--- src/rtl/jtag_pkg.sv ---
// Shared JTAG definitions: IEEE 1149.1 TAP state encodings, scan controller states,
// preamble length and the TAP next-state function.
package jtag_pkg;

  typedef enum logic [3:0] {
    TAP_TLR       = 4'd0,
    TAP_RTI       = 4'd1,
    TAP_SEL_DR    = 4'd2,
    TAP_CAP_DR    = 4'd3,
    TAP_SHIFT_DR  = 4'd4,
    TAP_EXIT1_DR  = 4'd5,
    TAP_PAUSE_DR  = 4'd6,
    TAP_EXIT2_DR  = 4'd7,
    TAP_UPDATE_DR = 4'd8,
    TAP_SEL_IR    = 4'd9,
    TAP_CAP_IR    = 4'd10,
    TAP_SHIFT_IR  = 4'd11,
    TAP_EXIT1_IR  = 4'd12,
    TAP_PAUSE_IR  = 4'd13,
    TAP_EXIT2_IR  = 4'd14,
    TAP_UPDATE_IR = 4'd15
  } tap_state_e;

  // Each scan state names the TAP state occupied while its TMS value is presented.
  typedef enum logic [3:0] {
    ST_PRE,
    ST_IDLE,
    ST_SEL_DR,
    ST_SEL_IR,
    ST_CAPTURE,
    ST_SHIFT,
    ST_EXIT1,
    ST_UPDATE,
    ST_RTI,
    ST_RESP
  } ctrl_state_e;

  localparam int unsigned PRE_LEN = 5;

  function automatic tap_state_e tap_next(input tap_state_e s, input logic tms);
    case (s)
      TAP_TLR:       return tms ? TAP_TLR       : TAP_RTI;
      TAP_RTI:       return tms ? TAP_SEL_DR    : TAP_RTI;
      TAP_SEL_DR:    return tms ? TAP_SEL_IR    : TAP_CAP_DR;
      TAP_CAP_DR:    return tms ? TAP_EXIT1_DR  : TAP_SHIFT_DR;
      TAP_SHIFT_DR:  return tms ? TAP_EXIT1_DR  : TAP_SHIFT_DR;
      TAP_EXIT1_DR:  return tms ? TAP_UPDATE_DR : TAP_PAUSE_DR;
      TAP_PAUSE_DR:  return tms ? TAP_EXIT2_DR  : TAP_PAUSE_DR;
      TAP_EXIT2_DR:  return tms ? TAP_UPDATE_DR : TAP_SHIFT_DR;
      TAP_UPDATE_DR: return tms ? TAP_SEL_DR    : TAP_RTI;
      TAP_SEL_IR:    return tms ? TAP_TLR       : TAP_CAP_IR;
      TAP_CAP_IR:    return tms ? TAP_EXIT1_IR  : TAP_SHIFT_IR;
      TAP_SHIFT_IR:  return tms ? TAP_EXIT1_IR  : TAP_SHIFT_IR;
      TAP_EXIT1_IR:  return tms ? TAP_UPDATE_IR : TAP_PAUSE_IR;
      TAP_PAUSE_IR:  return tms ? TAP_EXIT2_IR  : TAP_PAUSE_IR;
      TAP_EXIT2_IR:  return tms ? TAP_UPDATE_IR : TAP_SHIFT_IR;
      TAP_UPDATE_IR: return tms ? TAP_SEL_DR    : TAP_RTI;
      default:       return TAP_TLR;
    endcase
  endfunction

endpackage

--- src/rtl/jtag_tap_track.sv ---
// TAP state mirror: follows the TMS stream the TAP sees and reports its current state.
module jtag_tap_track
  import jtag_pkg::*;
(
  input  logic       clk,
  input  logic       rst,
  input  logic       tms,
  output logic [3:0] tap_state
);

  tap_state_e tap_q;
  tap_state_e tap_d;

  always_comb begin
    tap_d = tap_next(tap_q, tms);
  end

  always_ff @(posedge clk or posedge rst) begin
    if (rst) begin
      tap_q <= TAP_TLR;
    end else begin
      tap_q <= tap_d;
    end
  end

  assign tap_state = tap_q;

endmodule

--- src/rtl/jtag_scan_ctrl.sv ---
// JTAG scan controller: walks the TAP through IR/DR scans of up to DW bits from Run-Test/Idle.
// Define JTAG_TDO_CAPTURE_EN to capture TDO into rsp_data and return it via a response handshake.
module jtag_scan_ctrl
  import jtag_pkg::*;
#(
  parameter  int unsigned DW = 8,
  localparam int unsigned LW = $clog2(DW)
) (
  input  logic          TCK,
  input  logic          RST,
  input  logic          cmd_valid,
  output logic          cmd_ready,
  input  logic          cmd_ir,
  input  logic [LW-1:0] cmd_len,
  input  logic [DW-1:0] cmd_data,
  output logic          rsp_valid,
  input  logic          rsp_ready,
  output logic [DW-1:0] rsp_data,
  output logic          TMS,
  output logic          TDI,
  input  logic          TDO,
  output logic [3:0]    tap_state
);

  localparam int unsigned PCW = $clog2(PRE_LEN + 1);

  ctrl_state_e    state_q, state_d;
  logic [PCW-1:0] pre_cnt_q, pre_cnt_d;
  logic [LW-1:0]  bit_q, bit_d;
  logic           tms_q, tms_d;
  logic           tdi_q, tdi_d;
  logic           ir_q, ir_d;
  logic [LW-1:0]  len_q, len_d;
  logic [DW-1:0]  data_q, data_d;
`ifdef JTAG_TDO_CAPTURE_EN
  logic [DW-1:0]  rsp_q, rsp_d;
`endif

  always_comb begin
    state_d   = state_q;
    pre_cnt_d = pre_cnt_q;
    bit_d     = bit_q;
    ir_d      = ir_q;
    len_d     = len_q;
    data_d    = data_q;
`ifdef JTAG_TDO_CAPTURE_EN
    rsp_d     = rsp_q;
`endif

    case (state_q)
      ST_PRE: begin
        if (pre_cnt_q == PCW'(PRE_LEN)) begin
          state_d = ST_IDLE;
        end else begin
          pre_cnt_d = pre_cnt_q + 1'b1;
        end
      end
      ST_IDLE: begin
        if (cmd_valid) begin
          ir_d    = cmd_ir;
          len_d   = cmd_len;
          data_d  = cmd_data;
          state_d = ST_RTI;
`ifdef JTAG_TDO_CAPTURE_EN
          rsp_d   = '0;
`endif
        end
      end
      ST_RTI:     state_d = ST_SEL_DR;
      ST_SEL_DR:  state_d = ir_q ? ST_SEL_IR : ST_CAPTURE;
      ST_SEL_IR:  state_d = ST_CAPTURE;
      ST_CAPTURE: begin
        state_d = ST_SHIFT;
        bit_d   = '0;
      end
      ST_SHIFT: begin
`ifdef JTAG_TDO_CAPTURE_EN
        rsp_d[bit_q] = TDO;
`endif
        if (bit_q == len_q) begin
          state_d = ST_EXIT1;
        end else begin
          bit_d = bit_q + 1'b1;
        end
      end
      ST_EXIT1: state_d = ST_UPDATE;
`ifdef JTAG_TDO_CAPTURE_EN
      ST_UPDATE: state_d = ST_RESP;
      ST_RESP: begin
        if (rsp_ready) begin
          state_d = ST_IDLE;
        end
      end
`else
      ST_UPDATE: state_d = ST_IDLE;
`endif
      default: state_d = ST_PRE;
    endcase

    // TMS/TDI are registered, so they are derived from the state being entered.
    tms_d = 1'b0;
    tdi_d = 1'b0;
    case (state_d)
      ST_PRE:    tms_d = (pre_cnt_d < PCW'(PRE_LEN));
      ST_RTI:    tms_d = 1'b1;
      ST_SEL_DR: tms_d = ir_d;
      ST_SHIFT: begin
        tms_d = (bit_d == len_d);
        tdi_d = data_d[bit_d];
      end
      ST_EXIT1:  tms_d = 1'b1;
      default:   tms_d = 1'b0;
    endcase
  end

  always_ff @(posedge TCK or posedge RST) begin
    if (RST) begin
      state_q   <= ST_PRE;
      pre_cnt_q <= '0;
      bit_q     <= '0;
      tms_q     <= 1'b1;
      tdi_q     <= 1'b0;
    end else begin
      state_q   <= state_d;
      pre_cnt_q <= pre_cnt_d;
      bit_q     <= bit_d;
      tms_q     <= tms_d;
      tdi_q     <= tdi_d;
    end
  end

  // Command fields are only meaningful once accepted, so they carry no reset.
  always_ff @(posedge TCK) begin
    ir_q   <= ir_d;
    len_q  <= len_d;
    data_q <= data_d;
  end

`ifdef JTAG_TDO_CAPTURE_EN
  always_ff @(posedge TCK or posedge RST) begin
    if (RST) begin
      rsp_q <= '0;
    end else begin
      rsp_q <= rsp_d;
    end
  end

  assign rsp_valid = (state_q == ST_RESP);
  assign rsp_data  = rsp_q;
`else
  logic unused_inputs;
  assign unused_inputs = rsp_ready ^ TDO;
  assign rsp_valid     = 1'b0;
  assign rsp_data      = '0;
`endif

  assign cmd_ready = (state_q == ST_IDLE);
  assign TMS       = tms_q;
  assign TDI       = tdi_q;

  jtag_tap_track u_tap_track (
    .clk       (TCK),
    .rst       (RST),
    .tms       (tms_q),
    .tap_state (tap_state)
  );

endmodule

--- config.mk ---
export PLATFORM = ihp-sg13g2
export DESIGN_NAME = jtag_scan_ctrl
export DESIGN_NICKNAME = d
export VERILOG_FILES = /design/src/rtl/jtag_pkg.sv /design/src/rtl/jtag_tap_track.sv /design/src/rtl/jtag_scan_ctrl.sv
export SDC_FILE = /design/constraint.sdc
export NUM_CORES = 1
export LEC_CHECK = 0
export ABC_AREA = 1
export BUFFER_PORTS_ARGS = -buffer_cell sg13g2_buf_2
export CORE_UTILIZATION = 30
export CTS_BUF_LIST = sg13g2_buf_8
export CTS_CLUSTER_SIZE = 5
export DETAILED_ROUTE_END_ITERATION = 8
export MAX_ROUTING_LAYER = Metal4
export PLACE_DENSITY = 0.55
export SLEW_MARGIN = 20
export SYNTH_ARGS = -nofsm -noshare
export SYNTH_HDL_FRONTEND = slang
export SYNTH_SLANG_ARGS = --single-unit
--- constraint.sdc ---
create_clock -name TCK -period 1.13 [get_ports TCK]
set_input_delay 0.1695 -clock TCK [delete_from_list [all_inputs] [get_ports TCK]]
set_output_delay 0.1695 -clock TCK [all_outputs]
set_load 0.01 [all_outputs]
After elaboration in Yosys (flattened, before gate mapping)
Index checks and enable logic that the tools add are counted.
W data, S select, Z words.
{"block": "word_totals", "out_inout_bits": 16, "inputBits": 17, "ff_bits": 28, "elab_cells": 82}
{"block": "op_classes", "muxes": 32, "n_eq_ne": 30, "addsub": 2, "n_reduce_logical": 7, "order_cmp": 2}
{"operator": "$pmux W4 S12", "n": 1}
{"operator": "$eq A4 B3 Y1 const B", "n": 10}
{"operator": "$eq A4 B4 Y1 const B", "n": 10}
{"operator": "$pmux W4 S9", "n": 1}
{"operator": "$mux W4", "n": 7}
{"operator": "$mux W3", "n": 8}
{"operator": "$eq A4 B2 Y1 const B", "n": 5}
{"operator": "$mux W8", "n": 2}
{"operator": "$logic_not A4 Y1", "n": 3}
{"operator": "$eq A4 B1 Y1 const B", "n": 2}
{"operator": "$mux W1", "n": 7}
{"operator": "$add A3 B1 Y3 const B", "n": 2}
{"operator": "$eq A3 B3 Y1", "n": 2}
{"operator": "$mux W2", "n": 3}
{"operator": "$pmux W3 S2", "n": 1}
{"operator": "$reduce_or A2 Y1", "n": 3}
{"operator": "$lt A3 B4 Y1 const B", "n": 1}
{"operator": "$pmux W1 S4", "n": 1}
{"operator": "$bmux W1 S3", "n": 1}
{"operator": "$eq A3 B3 Y1 const B", "n": 1}
{"operator": "$lt A3 B3 Y1 const B", "n": 1}
{"operator": "$reduce_or A3 Y1", "n": 1}

Longest topological paths before layout
{"block": "depth", "ltp_word": 6, "mapped_depth": 12, "depth_no_buf": 12}

By module
A second synthesis with hierarchy kept.
{"block": "unflattened", "hier_cells": 231, "hier_area_um2": 3111.7}
{"module": "jtag_scan_ctrl", "area_per_inst_um2": 2400.5, "seq_area_each_um2": 1175.7, "cells_each": 165, "n_inst": 1}
{"module": "jtag_tap_track", "area_per_inst_um2": 711.2, "seq_area_each_um2": 196.0, "cells_each": 66, "n_inst": 1}

Least setup slack after synthesis
Ideal clock, no wire load.
{"block": "synth_path", "path_type": "flip-flop to flip-flop", "start": "register state_q[0]", "end": "register tdi_q (netlist: TDI)", "synth_period_minus_slack_ns": 1.188, "setup_ns": 0.118, "path_slack_ns": -0.058, "arrival_ns": 1.070, "required_time_ns": 1.012, "n_path_buf": 1, "stages_incl_launch_ff": 10, "cell_sequence": "dfrbpq_1 > inv_4 > nor4_2 > nand2_2 > buf_4 > o21ai_1 > nand3_1 > nand3_1 > nand3b_1 > nor2b_1"}
{"block": "synth_via", "elab_chain_len": 5, "elab_cells_between_ends": 19, "cone_classes": "9 x eq/ne; 9 x mux; 1 x reduce/logical"}
{"item": "from (decl)", "line_no": "jtag_scan_ctrl.sv:27", "rtl": "ctrl_state_e state_q, state_d;"}
{"item": "from (signal assigned)", "line_no": "jtag_scan_ctrl.sv:124", "rtl": "state_q <= state_d;"}
{"item": "$eq A4 B1 Y1 *"}
{"item": "net cmd_ready", "line_no": "jtag_scan_ctrl.sv:12", "rtl": "output logic cmd_ready,"}
{"item": "$mux W8", "line_no": "jtag_scan_ctrl.sv:50", "rtl": "case (state_q)"}
{"item": "$bmux W1 S3", "line_no": "jtag_scan_ctrl.sv:109", "rtl": "tdi_d = data_d[bit_d];"}
{"item": "$mux W1 (not written as such)", "line_no": "jtag_scan_ctrl.sv:109"}
{"item": "$mux W1 *", "line_no": "jtag_scan_ctrl.sv:103", "rtl": "case (state_d)"}
{"item": "net tdi_d", "line_no": "jtag_scan_ctrl.sv:31", "rtl": "logic tdi_q, tdi_d;"}
{"item": "to (signal assigned)", "line_no": "jtag_scan_ctrl.sv:128", "rtl": "tdi_q <= tdi_d;"}
{"item": "to (decl)", "line_no": "jtag_scan_ctrl.sv:31"}
The timed path passes the listed nets; every way through them passes the cells marked *. The select of a mux whose other input is x is not followed.

Worst setup path after layout
{"block": "layout_path", "start": "register state_q[0]", "end": "register tdi_q (netlist: TDI)"}
{"block": "layout_via", "elab_chain_len": 5, "elab_cells_between_ends": 19, "cone_classes": "9 x eq/ne; 9 x mux; 1 x reduce/logical"}
{"item": "$eq A4 B3 Y1 / $eq A4 B1 Y1 (equally long branches)", "line_no": "jtag_scan_ctrl.sv:50"}
{"item": "$pmux W3 S2 / $mux W8 (equally long branches)", "line_no": "jtag_scan_ctrl.sv:50"}
{"item": "$bmux W1 S3", "line_no": "jtag_scan_ctrl.sv:109"}
{"item": "$mux W1 (not written as such)", "line_no": "jtag_scan_ctrl.sv:109"}
{"item": "$mux W1 *", "line_no": "jtag_scan_ctrl.sv:103"}
{"item": "net tdi_d", "line_no": "jtag_scan_ctrl.sv:31"}
Marked as above.

==> key figures <==
Synthesis
  – Multiplexer area fraction after synthesis: under 10%
  – YS warnings: 1
  – Yosys reg bits: 28
  – Post-synthesis cell type count: 31
  – Largest family of logic cells by synthesized area: simple AND/OR/NAND/NOR gates
  – Simple logic cell fraction of the synthesized area: roughly 28%
  – Area contributors post-synth: dfrbpq_1 (47%), nand3_1 (6.2%), inv_1 (5.4%), o21ai_1 (4.6%), nand2_1 (4.0%)
  – Synthesized cell area: 2940 sq um
  – Post-synthesis compound-gate area fraction: 10.3%
  – Cell taking the most area after synthesis: dfrbpq_1
  – Most instantiated cells after synthesis: inv_1 (29), dfrbpq_1 (28), nand3_1 (20), nand2_1 (16)
  – Share of the synthesized area in the top cell type: a little under half
  – Top_reg_cell synth: dfrbpq_1
  – Syn avg cell area: approximately 14 sq um
  – XOR/XNOR Fraction of Synth Area: ~3.5%
  – Post-synthesis sequential area ratio: about 47%
  – Most frequent cell after synthesis: inv_1
  – Cells after Synth: 204

Layout
  – Final cell count without fillers: around 300
  – Share of layout cells above drive strength 1: 18.8%
  – Design area: 3920 sq um
  – Area delta synth->final: 33.5%
  – Diodes inserted: 0
  – Fillers: 600
  – Final Core Density: 42.1%
  – Final #Nets: 320

Pwr
  – Pwr per Cell Area: approximately 1200 nW/um^2
  – Peak supply drop: roughly 9.5 mV
  – Leakage: approximately 350 nW

Global route
  – Initial antenna violation count: 0
  – Vias in the first global route: about 1600
  – First-pass GRT wire length: 8.76 mm
  – Largest net degree at the start of global routing: 9
  – Gr ovfl total: 0
  – All-Layer GR Usage: between 5 and 6%

Clocking
  – Clock Tree Buf Depth: 2
  – Root Driver: buf_8
  – H-tree Lvls: 2
  – Hold-fix buffers, CTS: 0
  – CTS Sinks: 28
  – Cts bufs inserted: 5
  – Skew-Pair Late Insertion Delay: roughly 0.15 ns
  – Clock-pin slew on the worst setup and hold paths: approximately 0.030 ns
  – CTS tree: built

Timing
  – RSZ-0062 raised after global routing: yes
  – Final worst path period share: 109%
  – Setup slack after layout: -0.107 ns
  – Final-report hold violation count: 0
  – Measured slew at the worst slew-check pin: 0.226 ns
  – Fin crit period: roughly 1.2 ns
  – Endpoints failing setup: 3
  – Clock Skews: around 0.0027 ns
  – Fin Hold WS: approximately 0.22 ns
  – Relative slew margins: between 90% and 100%
  – Slew Viols, Final: 0
  – Max Freq: roughly 810 MHz
  – TNS Setup: -0.254 ns
  – Pins over their fanout limit: 0

Worst setup path
  – Slowest cell on the critical path: dfrbpq_2
  – Crit-path cells: inv_4 -> nor4_2 -> nand2_2 -> buf_8 -> buf_8 -> o21ai_1 -> nand3_1 -> nand3_1 -> nand3b_1 -> nor2b_2
  – Max stage delay on crit path: around 0.2 ns
  – Crit path DAT: around 1.3 ns
  – Crit path max fanout: 7
  – Req. time, crit path: approximately 1.2 ns
  – Worst Setup End Kind: flip-flop
  – Critical path class: flip-flop to flip-flop
  – Worst R2R Setup Slack: -0.11 ns
  – Startpoint Class: flip-flop

Routing
  – ANT nets after route: 0
  – Metal4 Wirelength: 56 um
  – Vias per inst: between 4 and 5
  – First drt pass iteration count: 4
  – Wirelength per Cell: about 18 um
  – 1st-iter DRT viols: 53
  – Total number of vias: about 1500
  – DRT Metal2 WL: approximately 2.9 mm
  – # DRC: 0
  – WL Metal3: ~2.5 mm
  – Post-Route WL: ~5.4 mm

Floorplan
  – Core area: between 9000 and 10000 sq um
  – Io pins: 33
  – Die Y-Extent: between 100 and 150 um
  – Initial Util: around a third
  – Die width: 134 um
  – DIE AREA: between 15000 and 20000 sq um
  – Tapcell Cnt: 0
  – # rows: 25

Placement
  – Placer Congestion: about 0.58
  – Port buffer count: 21
  – Cells after DPL: about 280
  – Post-DP Area: about 3600 sq um
  – Post-DP HPWL: slightly above 4 mm

Outcome
  – Status: complete, but fails checks
  – Failing checks: negative setup slack

Run
  – Max-cap viol count: 0

Hold path
  – Hold crit path type: primary input to flip-flop
[cell usage in the layout (no fill, tap or decap), drive strengths merged]
cell / synthesis / routed
dfrbpq: 28 / 28
nor4: 3 / 3
inv: 33 / 36
tiehi: 1 / 12
a21o: 1 / 1
nor2b: 1 / 1
a21oi: 13 / 13
mux2: 3 / 3
and2: 3 / 3
xor2: 1 / 1
nand2b: 14 / 14
nor3: 7 / 7
nand4: 2 / 2
tielo: 1 / 9
buf: 11 / 89
nand3: 20 / 20
a221oi: 2 / 2
nand2: 20 / 20
nor2: 17 / 17
xnor2: 6 / 6
nand3b: 2 / 2
o21ai: 15 / 15
[per-stage QoR]
| step | power [W] | setup WS [ns] |
|---|---|---|
| 6_report | 0.00471 | -0.107 |
| 5_1_grt | 0.00505 | -0.198 |
| 4_1_cts | 0.00471 | -0.0757 |
| 3_5_place_dp | 0.00389 | -0.0991 |
| 3_3_place_gp | 0.00387 | -0.103 |
| 2_1_floorplan | 0.00326 | -0.0466 |
[per-layer routing]
layer	track usage, %	vias to the layer above	part of all wire, %
Metal3	7.33	15	46
Metal5	-	-	0
Metal2	10.2	643	53
Metal1	-	858	-
Metal4	0	0	1.0
[what timing repair did]
item | in CTS | in global routing
endpoints found under the setup margin | 2 | 10
setup buffers | 16 | 8
gates resized for setup | 6 | 8
pin swaps | 14 | 15
[layout make-up]
class	instances	area, sq um	share of cell area [%]
Clock inverter	3	16.3	0.417
Multi-Input combinational cell	130	1300	33.1
Inverter	33	191	4.86
Timing Repair Buffer	84	767	19.6
Sequential cell	28	1380	35.2
Clock buffer	5	118	3.01
Tie cell	21	152	3.89
[final timing paths]
kind                            depth (start not counted)                  endpoint    startpoint
worst min-delay path                                    3                      ir_q        cmd_ir
min in group asynchronous                               3  u_tap_track.tap_state[3]           RST
max in group asynchronous                               3              pre_cnt_q[0]           RST
worst max-delay path                                   10                       TDI    state_q[0]
worst max register to register                         10                       TDI    state_q[0]
worst min register to register                          2              pre_cnt_q[0]  pre_cnt_q[0]
[sequential cells by signal, indices dropped and copies added, names as in the netlist]
register	cells
len_q	3
state_q	4
TDI	1
pre_cnt_q	3
data_q	8
u_tap_track.tap_state	4
TMS	1
ir_q	1
bit_q	3
[critical path: cells and delay by family, from the launching register on]
kind,cells,cell delay (ns)
AO/OA/AOI/OAI,1,0.13
AND/OR/NAND/NOR,6,0.59
buffers and inverters,3,0.21
flip-flops,1,0.20
[report_power, final]
group	total (W)	internal (W)	switching (W)
combinational	0.00200	0.000982	0.00102
clock	0.000580	0.000335	0.000244
sequential	0.00213	0.00196	0.000165
total	0.00471	0.00328	0.00143
[cell families after synthesis]
kind of cell,count (synthesis)
buffers and inverters,44
AND/OR/NAND/NOR,89
other,2
flip-flops,28
multiplexers,3
XOR/XNOR,7
AO/OA/AOI/OAI,31
Power figures use the tool's default switching activity.
